This design was run with a modified .lib file in place of the original IHP SG13G2 PDK's. Gate delays, capacitances and power were changed (see the excerpt below), so these are not the results of the original IHP SG13G2. The PDK's .lef, .gds and wire RC files are unchanged.

File: src/rtl/game_sequencer.sv
// game_sequencer: phase controller for the VGA snake game.
// Debounces buttons, sequences title/countdown/play/pause/over, tracks high score.
module game_sequencer #(
    parameter int DEBOUNCE_FRAMES  = 2,
    parameter int COUNT_FRAMES     = 60,
    parameter int OVER_HOLD_FRAMES = 120,
    parameter int SCORE_BITS       = 8
) (
    input  logic                  clock_25,
    input  logic                  reset,
    input  logic                  frame_tik,
    input  logic                  game_tik,
    input  logic                  right_P,
    input  logic                  left_P,
    input  logic                  collision,
    input  logic [SCORE_BITS-1:0] score,
    output logic [2:0]            phase,
    output logic                  game_enable,
    output logic                  new_game,
    output logic                  game_tik_run,
    output logic                  right_cmd,
    output logic                  left_cmd,
    output logic [1:0]            countdown,
    output logic [SCORE_BITS-1:0] high_score
);

    localparam logic [2:0] TITLE     = 3'd0;
    localparam logic [2:0] COUNTDOWN = 3'd1;
    localparam logic [2:0] PLAY      = 3'd2;
    localparam logic [2:0] PAUSE     = 3'd3;
    localparam logic [2:0] OVER      = 3'd4;

    localparam int DW = $clog2(DEBOUNCE_FRAMES + 1);
    localparam int CW = $clog2(COUNT_FRAMES + 1);
    localparam int HW = $clog2(OVER_HOLD_FRAMES + 1);

    localparam logic [DW-1:0] DMAX = DW'(DEBOUNCE_FRAMES - 1);
    localparam logic [CW-1:0] CMAX = CW'(COUNT_FRAMES - 1);
    localparam logic [HW-1:0] HMAX = HW'(OVER_HOLD_FRAMES);

    // index 0 = right, index 1 = left
    logic [1:0]    raw;
    logic [1:0]    sync1;
    logic [1:0]    sync2;
    logic [1:0]    db;
    logic [1:0]    db_q;
    logic [DW-1:0] dcnt [2];
    logic [1:0]    press;
    logic          any_press;

    logic [2:0]    state;
    logic [CW-1:0] fcnt;
    logic [HW-1:0] hcnt;
    logic          released;

    assign raw       = {left_P, right_P};
    assign press     = db & ~db_q;
    assign any_press = |press;
    assign phase     = state;

    // Synchronize and debounce both buttons on frame_tik samples
    always_ff @(posedge clock_25 or negedge reset) begin
        if (!reset) begin
            sync1 <= '0;
            sync2 <= '0;
            db    <= '0;
            db_q  <= '0;
            for (int i = 0; i < 2; i++) dcnt[i] <= '0;
        end else begin
            sync1 <= raw;
            sync2 <= sync1;
            db_q  <= db;
            if (frame_tik) begin
                for (int i = 0; i < 2; i++) begin
                    if (sync2[i] != db[i]) begin
                        if (dcnt[i] == DMAX) begin
                            db[i]   <= ~db[i];
                            dcnt[i] <= '0;
                        end else begin
                            dcnt[i] <= dcnt[i] + 1'b1;
                        end
                    end else begin
                        dcnt[i] <= '0;
                    end
                end
            end
        end
    end

    // Phase sequencing, gated commands and high score tracking
    always_ff @(posedge clock_25 or negedge reset) begin
        if (!reset) begin
            state        <= TITLE;
            game_enable  <= 1'b0;
            new_game     <= 1'b0;
            game_tik_run <= 1'b0;
            right_cmd    <= 1'b0;
            left_cmd     <= 1'b0;
            countdown    <= 2'd0;
            high_score   <= '0;
            fcnt         <= '0;
            hcnt         <= '0;
            released     <= 1'b0;
        end else begin
            new_game     <= 1'b0;
            right_cmd    <= 1'b0;
            left_cmd     <= 1'b0;
            game_tik_run <= game_tik && (state == PLAY);
            case (state)
                TITLE: begin
                    if (any_press) begin
                        state       <= COUNTDOWN;
                        game_enable <= 1'b1;
                        new_game    <= 1'b1;
                        countdown   <= 2'd3;
                        fcnt        <= '0;
                    end
                end
                COUNTDOWN: begin
                    if (frame_tik) begin
                        if (fcnt == CMAX) begin
                            fcnt <= '0;
                            if (countdown <= 2'd1) begin
                                state     <= PLAY;
                                countdown <= 2'd0;
                            end else begin
                                countdown <= countdown - 2'd1;
                            end
                        end else begin
                            fcnt <= fcnt + 1'b1;
                        end
                    end
                end
                PLAY: begin
                    if (collision) begin
                        state       <= OVER;
                        game_enable <= 1'b0;
                        hcnt        <= '0;
                        if (score > high_score) high_score <= score;
                    end else if (frame_tik && (&db)) begin
                        state    <= PAUSE;
                        released <= 1'b0;
                    end else begin
                        right_cmd <= press[0];
                        left_cmd  <= press[1];
                    end
                end
                PAUSE: begin
                    if (released && any_press) begin
                        state <= PLAY;
                    end else if (~|db) begin
                        released <= 1'b1;
                    end
                end
                OVER: begin
                    if (frame_tik && (hcnt != HMAX)) hcnt <= hcnt + 1'b1;
                    if ((hcnt == HMAX) && any_press) state <= TITLE;
                end
                default: begin
                    state       <= TITLE;
                    game_enable <= 1'b0;
                    countdown   <= 2'd0;
                end
            endcase
        end
    end

endmodule

File: config.mk
export PLATFORM = ihp-sg13g2
export DESIGN_NAME = game_sequencer
export DESIGN_NICKNAME = d
export VERILOG_FILES = /design/src/rtl/game_sequencer.sv
export SDC_FILE = /design/constraint.sdc
export NUM_CORES = 1
export LEC_CHECK = 0
export BUFFER_PORTS_ARGS = -buffer_cell sg13g2_buf_2
export CAP_MARGIN = 15
export CELL_PAD_IN_SITES_DETAIL_PLACEMENT = 0
export CELL_PAD_IN_SITES_GLOBAL_PLACEMENT = 1
export CORE_AREA = 18 18 111 114
export DETAILED_ROUTE_END_ITERATION = 16
export DIE_AREA = 0 0 129 132
export GPL_TIMING_DRIVEN = 0
export LIB_FILES = /design/modified/sg13g2_stdcell_typ_1p20V_25C.lib
export PLACE_DENSITY_LB_ADDON = 0.15
export SYNTH_ARGS = -nofsm -noshare
export SYNTH_HDL_FRONTEND = slang
export SYNTH_SLANG_ARGS = --single-unit
File: constraint.sdc
create_clock -name clock_25 -period 1.82 [get_ports clock_25]
set_input_delay 0.091 -clock clock_25 [delete_from_list [all_inputs] [get_ports clock_25]]
set_output_delay 0.091 -clock clock_25 [all_outputs]
set_load 0.01 [all_outputs]
File: ihp-sg13g2_excerpts/config.mk
# Some lines of ihp-sg13g2/config.mk
# The design's config.mk overrides what is set with ?=.
export DONT_USE_CELLS += \
sg13g2_lgcp_1 \
sg13g2_sighold \
sg13g2_slgcp_1 \
sg13g2_dfrbp_2
export IO_PLACER_V ?= Metal2
export IO_PLACER_H ?= Metal3
export MIN_ROUTING_LAYER    ?= Metal2
export MAX_ROUTING_LAYER    ?= Metal5
File: ihp-sg13g2_excerpts/tech.lef
# Some lines of ihp-sg13g2/lef/sg13g2_tech.lef
LAYER Metal1
  TYPE ROUTING ;
  DIRECTION HORIZONTAL ;
  PITCH 0.42 ;
  WIDTH 0.16 ;
END Metal1
LAYER Metal2
  TYPE ROUTING ;
  DIRECTION VERTICAL ;
  PITCH 0.48 ;
  WIDTH 0.20 ;
END Metal2
LAYER Metal3
  TYPE ROUTING ;
  DIRECTION HORIZONTAL ;
  PITCH 0.42 ;
  WIDTH 0.20 ;
END Metal3
LAYER Metal4
  TYPE ROUTING ;
  DIRECTION VERTICAL ;
  PITCH 0.48 ;
  WIDTH 0.20 ;
END Metal4
LAYER Metal5
  TYPE ROUTING ;
  DIRECTION HORIZONTAL ;
  PITCH 0.42 ;
  WIDTH 0.20 ;
END Metal5
# Some lines of ihp-sg13g2/lef/sg13g2_stdcell.lef
SITE CoreSite
  CLASS CORE ;
  SIZE 0.48 BY 3.78 ;
END CoreSite
File: ihp-sg13g2_excerpts/setRC.tcl
# Some lines of ihp-sg13g2/setRC.tcl
# Resistance in kohm and capacitance in pF, per um of wire. Final timing uses extracted values instead.
set_layer_rc -layer Metal2 -resistance 2.53519E-03 -capacitance 1.69121E-04
set_layer_rc -layer Metal3 -resistance 1.54329E-03 -capacitance 1.82832E-04
set_layer_rc -layer Metal4 -resistance 6.31424E-04 -capacitance 1.66454E-04
set_layer_rc -layer Metal5 -resistance 6.84051E-04 -capacitance 8.57431E-05
set_wire_rc -signal -resistance 2.07259E-03 -capacitance 1.73072E-04
set_wire_rc -clock -resistance 2.48603E-03 -capacitance 1.44812E-04
File: ihp-sg13g2_excerpts/modified/cells.lib
/* modified .lib (not the original values) */
/* An excerpt, not the whole library; the values are the modified ones that the flow read. It holds,
   for a selection of cell families, the type with the most total area after synthesis. Some cells
   of the worst setup path after layout are included. Some of that path's arcs have their delay
   table, with only the index points near the path's slews and loads. Where several tables fit an
   arc's edges, the slowest sets its delay; tables that set no delay on this path are left out. The
   other tables are samples, cut to their first index points. Everything else is left out. */
/* /design/modified/sg13g2_stdcell_typ_1p20V_25C.lib (modified) */
library (sg13g2_stdcell_typ_1p20V_25C) {
  delay_model : table_lookup;
  capacitive_load_unit (1,pf);
  leakage_power_unit : "1pW";
  time_unit : "1ns";
  voltage_unit : "1V";
  input_threshold_pct_fall : 50;
  input_threshold_pct_rise : 50;
  nom_voltage : 1.2;
  output_threshold_pct_fall : 50;
  output_threshold_pct_rise : 50;
  slew_lower_threshold_pct_fall : 20;
  slew_lower_threshold_pct_rise : 20;
  slew_upper_threshold_pct_fall : 80;
  slew_upper_threshold_pct_rise : 80;
  power_lut_template (POWER_7x7ds1) {
    variable_1 : input_transition_time;
    variable_2 : total_output_net_capacitance;
  }
  lu_table_template (TIMING_DELAY_7x7ds1) {
    variable_1 : input_net_transition;
    variable_2 : total_output_net_capacitance;
  }
  power_lut_template (passive_POWER_7x1ds1) {
    variable_1 : input_transition_time;
  }
  cell (sg13g2_a21o_1) {
    area : 12.7008;
    cell_leakage_power : 177.292;
    pin (X) {
      direction : "output";
      function : "((A1*A2)+B1)";
      max_capacitance : 0.3;
      timing () {
        related_pin : "B1";
        timing_sense : positive_unate;
        timing_type : combinational;
        when : "(A1 * !A2)";
        cell_rise (TIMING_DELAY_7x7ds1) {
          index_1 ("0.0186, 0.0966, 0.174");
          index_2 ("0.001, 0.0234, 0.039");
          values ( \
            "0.0317363, 0.0715092, 0.0974724", \
            "0.0521692, 0.0928782, 0.118922", \
            "0.06492, 0.107029, 0.133084" \
          );
        }
      }
    }
    pin (A1) {
      direction : "input";
      capacitance : 0.00396767;
    }
    pin (A2) {
      direction : "input";
      capacitance : 0.00409872;
    }
    pin (B1) {
      direction : "input";
      capacitance : 0.00384218;
    }
  }
  cell (sg13g2_and2_1) {
    area : 9.072;
    cell_leakage_power : 246.322;
    pin (X) {
      direction : "output";
      function : "(A*B)";
      max_capacitance : 0.3;
      timing () {
        related_pin : "A";
        timing_sense : positive_unate;
        timing_type : combinational;
        cell_rise (TIMING_DELAY_7x7ds1) {
          index_1 ("0.0186, 0.0966, 0.174");
          index_2 ("0.001, 0.0234");
          values ( \
            "0.0669605, 0.136433", \
            "0.0994721, 0.169927", \
            "0.120807, 0.192097" \
          );
        }
      }
    }
    pin (A) {
      direction : "input";
      capacitance : 0.00261884;
    }
    pin (B) {
      direction : "input";
      capacitance : 0.0026122;
    }
  }
  cell (sg13g2_buf_1) {
    area : 7.2576;
    pin (X) {
      direction : "output";
      function : "A";
      max_capacitance : 0.3;
      timing () {
        related_pin : "A";
        timing_sense : positive_unate;
        timing_type : combinational;
        cell_rise (TIMING_DELAY_7x7ds1) {
          index_1 ("0.0186, 0.0966");
          index_2 ("0.039, 0.0648, 0.108");
          values ( \
            "0.0953346, 0.138491, 0.210581", \
            "0.115725, 0.158814, 0.231014" \
          );
        }
      }
    }
    pin (A) {
      direction : "input";
      capacitance : 0.0028066;
    }
  }
  cell (sg13g2_buf_2) {
    area : 9.072;
    pin (X) {
      direction : "output";
      function : "A";
      max_capacitance : 0.6;
      timing () {
        related_pin : "A";
        timing_sense : positive_unate;
        timing_type : combinational;
        cell_rise (TIMING_DELAY_7x7ds1) {
          index_1 ("0.0966, 0.174");
          index_2 ("0.001, 0.0468");
          values ( \
            "0.056105, 0.0988338", \
            "0.0706398, 0.114257" \
          );
        }
      }
    }
    pin (A) {
      direction : "input";
      capacitance : 0.00324788;
    }
  }
  cell (sg13g2_buf_4) {
    area : 14.5152;
    cell_leakage_power : 431.813;
    pin (X) {
      direction : "output";
      function : "A";
      max_capacitance : 1.2;
    }
    pin (A) {
      direction : "input";
      capacitance : 0.00459067;
    }
  }
  cell (sg13g2_dfrbpq_1) {
    area : 48.9888;
    cell_leakage_power : 755.564;
    pin (Q) {
      direction : "output";
      function : "IQ";
      max_capacitance : 0.3;
      timing () {
        related_pin : "CLK";
        timing_sense : non_unate;
        timing_type : rising_edge;
        cell_rise (TIMING_DELAY_7x7ds1) {
          index_1 ("0.0186, 0.0966, 0.174");
          index_2 ("0.0234, 0.039, 0.0648");
          values ( \
            "0.203832, 0.243682, 0.309803", \
            "0.238926, 0.278883, 0.344674", \
            "0.26243, 0.302377, 0.368158" \
          );
        }
      }
    }
    pin (CLK) {
      direction : "input";
      capacitance : 0.00304665;
      internal_power () {
        rise_power (passive_POWER_7x1ds1) {
          index_1 ("0.0186, 0.0966, 0.174");
          values ( \
            "0.0086165, 0.00831519, 0.00833578" \
          );
        }
      }
    }
    pin (D) {
      direction : "input";
      capacitance : 0.00156158;
    }
    pin (RESET_B) {
      direction : "input";
      capacitance : 0.00559533;
    }
    ff (IQ,IQN) {
      clear : "RESET_B'";
      clocked_on : "CLK";
      next_state : "D";
    }
  }
  cell (sg13g2_inv_1) {
    area : 5.4432;
    cell_leakage_power : 108.366;
    pin (Y) {
      direction : "output";
      function : "!(A)";
      max_capacitance : 0.3;
      timing () {
        related_pin : "A";
        timing_sense : negative_unate;
        timing_type : combinational;
        cell_rise (TIMING_DELAY_7x7ds1) {
          index_1 ("0.0186, 0.0966, 0.174");
          index_2 ("0.001, 0.0234, 0.039");
          values ( \
            "0.0152179, 0.0628237, 0.0948214", \
            "0.0294767, 0.0942605, 0.127533", \
            "0.0365999, 0.119162, 0.156315" \
          );
        }
      }
    }
    pin (A) {
      direction : "input";
      capacitance : 0.00324022;
    }
  }
  cell (sg13g2_mux2_1) {
    area : 18.144;
    cell_leakage_power : 352.265;
    pin (X) {
      direction : "output";
      function : "(!S*A0)+(S*A1)";
      max_capacitance : 0.3;
      timing () {
        related_pin : "A0";
        timing_sense : positive_unate;
        timing_type : combinational;
        cell_rise (TIMING_DELAY_7x7ds1) {
          index_1 ("0.0186, 0.0966");
          index_2 ("0.001, 0.0234");
          values ( \
            "0.0583219, 0.110455", \
            "0.0845385, 0.136917" \
          );
        }
      }
      internal_power () {
        related_pin : "S";
        rise_power (POWER_7x7ds1) {
          index_1 ("0.0186, 0.0966, 0.174");
          index_2 ("0.001, 0.0234, 0.039");
          values ( \
            "0.00608144, 0.00633644, 0.00635486", \
            "0.00602024, 0.00626231, 0.00630144", \
            "0.00599933, 0.00619397, 0.00623524" \
          );
        }
      }
    }
    pin (A0) {
      direction : "input";
      capacitance : 0.00397619;
    }
    pin (A1) {
      direction : "input";
      capacitance : 0.00412499;
    }
    pin (S) {
      direction : "input";
      capacitance : 0.00722194;
    }
  }
  cell (sg13g2_nand2_1) {
    area : 7.2576;
    cell_leakage_power : 83.683;
    pin (Y) {
      direction : "output";
      function : "!(A*B)";
      max_capacitance : 0.3;
      timing () {
        related_pin : "B";
        timing_sense : negative_unate;
        timing_type : combinational;
        cell_fall (TIMING_DELAY_7x7ds1) {
          index_1 ("0.0966, 0.174, 0.3294, 0.6408");
          index_2 ("0.001, 0.0234, 0.039");
          values ( \
            "0.0352197, 0.0973854, 0.135422", \
            "0.043643, 0.115852, 0.155761", \
            "0.0544765, 0.146076, 0.190979", \
            "0.0688677, 0.193104, 0.248417" \
          );
        }
      }
    }
    pin (A) {
      direction : "input";
      capacitance : 0.00323224;
    }
    pin (B) {
      direction : "input";
      capacitance : 0.00333549;
    }
  }
  cell (sg13g2_nor2_1) {
    area : 7.2576;
    cell_leakage_power : 78.7773;
    pin (Y) {
      direction : "output";
      function : "!(A+B)";
      max_capacitance : 0.3;
    }
    pin (A) {
      direction : "input";
      capacitance : 0.00346638;
    }
    pin (B) {
      direction : "input";
      capacitance : 0.00332773;
    }
  }
  cell (sg13g2_nor3_1) {
    area : 9.072;
    pin (Y) {
      direction : "output";
      function : "!(A+B+C)";
      max_capacitance : 0.3;
      timing () {
        related_pin : "B";
        timing_sense : negative_unate;
        timing_type : combinational;
        cell_rise (TIMING_DELAY_7x7ds1) {
          index_1 ("0.0186, 0.0966");
          index_2 ("0.001, 0.0234");
          values ( \
            "0.0456504, 0.172906", \
            "0.0617491, 0.191292" \
          );
        }
      }
      timing () {
        related_pin : "C";
        timing_sense : negative_unate;
        timing_type : combinational;
        cell_rise (TIMING_DELAY_7x7ds1) {
          index_1 ("0.0186, 0.0966");
          index_2 ("0.001, 0.0234, 0.039, 0.0648");
          values ( \
            "0.0351808, 0.163778, 0.251211, 0.395569", \
            "0.0511539, 0.182605, 0.270381, 0.415135" \
          );
        }
      }
    }
    pin (A) {
      direction : "input";
      capacitance : 0.00343252;
    }
    pin (B) {
      direction : "input";
      capacitance : 0.00344538;
    }
    pin (C) {
      direction : "input";
      capacitance : 0.00330459;
    }
  }
  cell (sg13g2_o21ai_1) {
    area : 9.072;
    cell_leakage_power : 131.706;
    pin (Y) {
      direction : "output";
      function : "!((A1+A2)*B1)";
      max_capacitance : 0.3;
      timing () {
        related_pin : "A1";
        timing_sense : negative_unate;
        timing_type : combinational;
        cell_rise (TIMING_DELAY_7x7ds1) {
          index_1 ("0.0186, 0.0966, 0.174");
          index_2 ("0.001, 0.0234");
          values ( \
            "0.051468, 0.172193", \
            "0.0734182, 0.197145", \
            "0.0876907, 0.218499" \
          );
        }
      }
      internal_power () {
        related_pin : "B1";
        rise_power (POWER_7x7ds1) {
          index_1 ("0.0186, 0.0966");
          index_2 ("0.001, 0.0234, 0.039");
          values ( \
            "0.00163983, 0.00213711, 0.00212973", \
            "0.00149133, 0.00190857, 0.0019463" \
          );
        }
      }
    }
    pin (A1) {
      direction : "input";
      capacitance : 0.00354013;
    }
    pin (A2) {
      direction : "input";
      capacitance : 0.00350763;
    }
    pin (B1) {
      direction : "input";
      capacitance : 0.00337011;
    }
  }
  cell (sg13g2_or4_1) {
    area : 14.5152;
    cell_leakage_power : 117.904;
    pin (X) {
      direction : "output";
      function : "(A+B+C+D)";
      max_capacitance : 0.3;
      timing () {
        related_pin : "A";
        timing_sense : positive_unate;
        timing_type : combinational;
        cell_rise (TIMING_DELAY_7x7ds1) {
          index_1 ("0.0186, 0.0966");
          index_2 ("0.001, 0.0234, 0.039");
          values ( \
            "0.0601195, 0.1221, 0.161425", \
            "0.0984607, 0.160305, 0.199643" \
          );
        }
      }
    }
    pin (A) {
      direction : "input";
      capacitance : 0.00269136;
    }
    pin (B) {
      direction : "input";
      capacitance : 0.00259704;
    }
    pin (C) {
      direction : "input";
      capacitance : 0.00256297;
    }
    pin (D) {
      direction : "input";
      capacitance : 0.00247758;
    }
  }
  cell (sg13g2_xnor2_1) {
    area : 14.5152;
    cell_leakage_power : 235.668;
    pin (Y) {
      direction : "output";
      function : "!(A^B)";
      max_capacitance : 0.3;
      timing () {
        related_pin : "A";
        timing_sense : non_unate;
        timing_type : combinational;
        cell_rise (TIMING_DELAY_7x7ds1) {
          index_1 ("0.0186, 0.0966");
          index_2 ("0.001, 0.0234, 0.039");
          values ( \
            "0.0359014, 0.123034, 0.182389", \
            "0.0540789, 0.144265, 0.20386" \
          );
        }
      }
    }
    pin (A) {
      direction : "input";
      capacitance : 0.0059591;
    }
    pin (B) {
      direction : "input";
      capacitance : 0.00539361;
    }
  }
}
Results with the modified .lib:
# Cells and area after synthesis, for the excerpt's cell types
# synth_cell_usage
cell_type	n	total_area_um2
dfrbpq_1	44	2155.5
mux2_1	12	217.7
o21ai_1	24	217.7
nand2_1	24	174.2
nor2_1	16	116.1
a21o_1	9	114.3
nor3_1	10	90.7
and2_1	9	81.6
inv_1	13	70.8
xnor2_1	4	58.1
buf_4	2	29.0
or4_1	2	29.0
buf_1	3	21.8
buf_2	1	9.1
other types (15)	64	674.8
total	237	4060.5

# Cell delays on the worst setup path of the routed design
# With extracted wires. A load is pins plus wire; the timer also models wire resistance, so a delay can differ from the table's value at that load.
# layout_path_start
path_type	reg2reg
launch_clk_at_ns	0.1350
# layout_path_arcs
cell_type	arc	edges	input_wire_delay_ns	input_transition_ns	fanout	load_pF	cell_delay_ns	out_arrival_ns
dfrbpq_1	CLK->Q	rise->rise	0.0000	0.0274	7	0.0375	0.2435	0.3785
buf_2	A->X	rise->rise	0.0006	0.1444	3	0.0136	0.0770	0.4561
buf_1	A->X	rise->rise	0.0001	0.0256	8	0.0509	0.1162	0.5723
nand2_1	B->Y	rise->fall	0.0014	0.1273	2	0.0085	0.0607	0.6345
nor3_1	C->Y	fall->rise	0.0001	0.0408	5	0.0286	0.1978	0.8323
nand2_1	B->Y	rise->fall	0.0005	0.2427	3	0.0146	0.0976	0.9303
nor3_1	B->Y	fall->rise	0.0001	0.0713	1	0.0053	0.0814	1.0118
a21o_1	B1->X	rise->rise	0.0000	0.0680	1	0.0023	0.0470	1.0588
# layout_path_end
t_arrival_ns	1.0588
required_ns	1.8551
setup_slack_ns	0.7962

Results with the modified .lib:
==> run metrics <==
# DRC=0; Core Box Area=0.008754 mm^2; Total Routed Length=6971 um; total placed cells including tap cells=280; Final Skew=0.003253 ns; fraction of layout instances using a drive strength above 1=15.65%; maximum ir drop on the vdd rail=6.587 mV; die outline width=129 um; filler instances=517; Die Area=0.01703 mm^2; biggest area contributors in the synthesized netlist=sg13g2_dfrbpq_1 53%, sg13g2_mux2_1 5.4%, sg13g2_o21ai_1 5.4%; cell type with the highest aggregate area in the netlist=sg13g2_dfrbpq_1; 1st-iter DRT viols=112; kind of start point of the critical path=register; area share of the largest cell type after synthesis=53.08%; source of the worst hold timing path=right_P; DRT Pass-1 Iters=4; setup total negative slack=0 ns; number of clock sinks=44; Reg-to-Reg Start=phase[0]; clock latency on the worst-skew pair=0.14 ns; max-slew violation count=0; critical path arrival=1.06 ns; final setup violating endpoints=0; library cell used as clock root buffer=sg13g2_buf_4; via count=1824; gate count after technology mapping=237; most frequently used flop master after synthesis=sg13g2_dfrbpq_1; floorplan row count=25; CTS tree=done; most common cell in the synthesized netlist=sg13g2_dfrbpq_1; worst-path maximum fanout=8; hold violation total from the final report=0; tapcell count=0; first-pass GRT wire length=11150 um; worst setup path startpoint=phase[0]; CTS-repair resized insts=0; setup slack of the most critical reg-to-reg path=0.80 ns; type of destination of the critical path=register; grt ovf=0; final critical delay including setup and external delays=1.024 ns; period utilization=56.25%; antenna diode instance count=0; number of top-level pins=33; antenna violations before repair=0; number of nets in the synthesized netlist=252; chip height=132 um; maximum buffer depth of the clock tree=2; area grow syn2layout=13.27%; number of max-fanout violations in the final report=0; Post-Synthesis Mean Instance Area=17.13 um^2; required time at the worst-slack endpoint=1.86 ns; power density normalized to cell area=637.1 mW/mm^2; reported max-cap violation count=0; Distinct cells, synth=29; clock slew at the register clock pins of the worst setup and hold paths=0.03 ns; post-DR vias/cell=6.204; number of global-route vias before repair=1867; final net count=307; Total GRT Usage=5.922%; static leakage=0.2886 uW; synthesized area=0.004061 mm^2; Synth top cells by count=44 x sg13g2_dfrbpq_1, 24 x sg13g2_nand2_1, 24 x sg13g2_o21ai_1; warnings from Yosys=1; Final Wtd Congestion=0.5040; hpwl dp=5255 um; worst max-slew margin expressed relative to the limit=90.32%; slew at the pin closest to its max-slew limit=0.2427 ns; post-synthesis sequential area ratio=53.08%; largest net degree at the start of global routing=9; number of storage elements in the synthesis netlist=44; starting utilization of the core area=46.38%; unrepaired setup endpoints after global routing=false; number of port buffers=32; number of buffers inserted during clock tree synthesis=9; Routed Antenna Nets=0; Peak Freq=976.8 MHz; H-tree levels=3; final cell count without fillers=294; HP Class=in2reg; outcome=complete, no violations; Setup CP Type=reg2reg; routed length per placed instance=23.71 um
flip-flops by register name, indices dropped and copies added, names as in the netlist:
name / cells
high_score: 8
hcnt: 7
fcnt: 6
dcnt: 4
phase: 3
countdown: 2
db: 2
db_q: 2
sync1: 2
sync2: 2
game_enable: 1
game_tik_run: 1
left_cmd: 1
new_game: 1
released: 1
right_cmd: 1
power breakdown:
group / switching (uW) / internal, uW
sequential: 203 / 1340
combinational: 588 / 392
clock: 236 / 176
cell families (layout without fill, tap and decap cells):
kind of cell | count (synthesis) | after routing | synth area share (%)
XOR/XNOR | 7 | 7 | 2.502
flip-flops | 44 | 44 | 53.08
AO/OA/AOI/OAI | 48 | 48 | 11.93
multiplexers | 12 | 12 | 5.362
buffers and inverters | 19 | 76 | 3.217
AND/OR/NAND/NOR | 107 | 107 | 23.91
worst max-delay path, stage by stage, from the launching register on:
cell and delay, ns:
sg13g2_dfrbpq_1 0.24, sg13g2_buf_2 0.08, sg13g2_buf_1 0.12, sg13g2_nand2_1 0.06
sg13g2_nor3_1 0.20, sg13g2_nand2_1 0.10, sg13g2_nor3_1 0.08, sg13g2_a21o_1 0.05
layout by cell type, fill, tap and decap left out, types with 2 or more instances in the layout:
master	count
sg13g2_a221oi_1	2
sg13g2_a21o_1	9
sg13g2_nand3b_1	6
sg13g2_buf_4	11
sg13g2_buf_2	33
sg13g2_a22oi_1	3
sg13g2_dfrbpq_1	44
sg13g2_a21oi_1	10
sg13g2_nand4_1	4
sg13g2_xnor2_1	4
sg13g2_nand2_1	24
sg13g2_and2_1	9
sg13g2_or4_1	2
sg13g2_o21ai_1	24
sg13g2_inv_1	17
sg13g2_buf_1	14
sg13g2_xor2_1	3
sg13g2_nand2b_1	15
sg13g2_nor2_1	16
sg13g2_and3_1	2
sg13g2_nand3_1	13
sg13g2_nor3_1	10
sg13g2_mux2_1	12
routing by layer:
layer   vias up  global-route usage [%]  wire (um)
Metal1      969                       -          -
Metal2      824                   14.42       3591
Metal3       31                   9.710       3235
Metal4        0                       0        144
Metal5        -                       0          0
path summary, 6_finish.rpt:
| path | endpoint | depth (start not counted) |
|---|---|---|
| setup reg to reg | fcnt[5] | 7 |
| hold reg to reg | sync2[1] | 0 |
| min in group asynchronous | fcnt[5] | 2 |
| setup / recovery | fcnt[5] | 7 |
| hold / removal | sync1[0] | 1 |
| max in group asynchronous | dcnt[1] | 5 |
area by class of cell:
cell class,instances,area [um^2],share of cell area (%)
Sequential cell,44,2156,46.86
Multi-Input combinational cell,174,1774,38.58
Timing Repair Buffer,44,386.5,8.402
Clock buffer,9,130.6,2.840
Inverter,13,70.76,1.538
Buffer,6,59.88,1.302
Clock inverter,4,21.77,0.4734
stage by stage:
step	worst slack, ns	total power (uW)	area [um^2]	hold slack, ns	utilization, %
6_report	0.7963	2930	4600	0.01776	52.54
5_1_grt	0.7054	3138	4600	0.002730	52.54
4_1_cts	0.7906	2958	4583	0.01188	52.35
3_5_place_dp	0.8064	2532	4431	0.1560	50.61
3_3_place_gp	0.8566	2487	4351	0.1559	49.70
2_1_floorplan	0.9447	2175	4061	0.1207	-
repair_timing:
item,CTS,global route
hold endpoints to repair,0,1
hold buffers,0,1
setup buffers,0,0
endpoints found under the setup margin,0,0
Power figures use the tool's default switching activity.
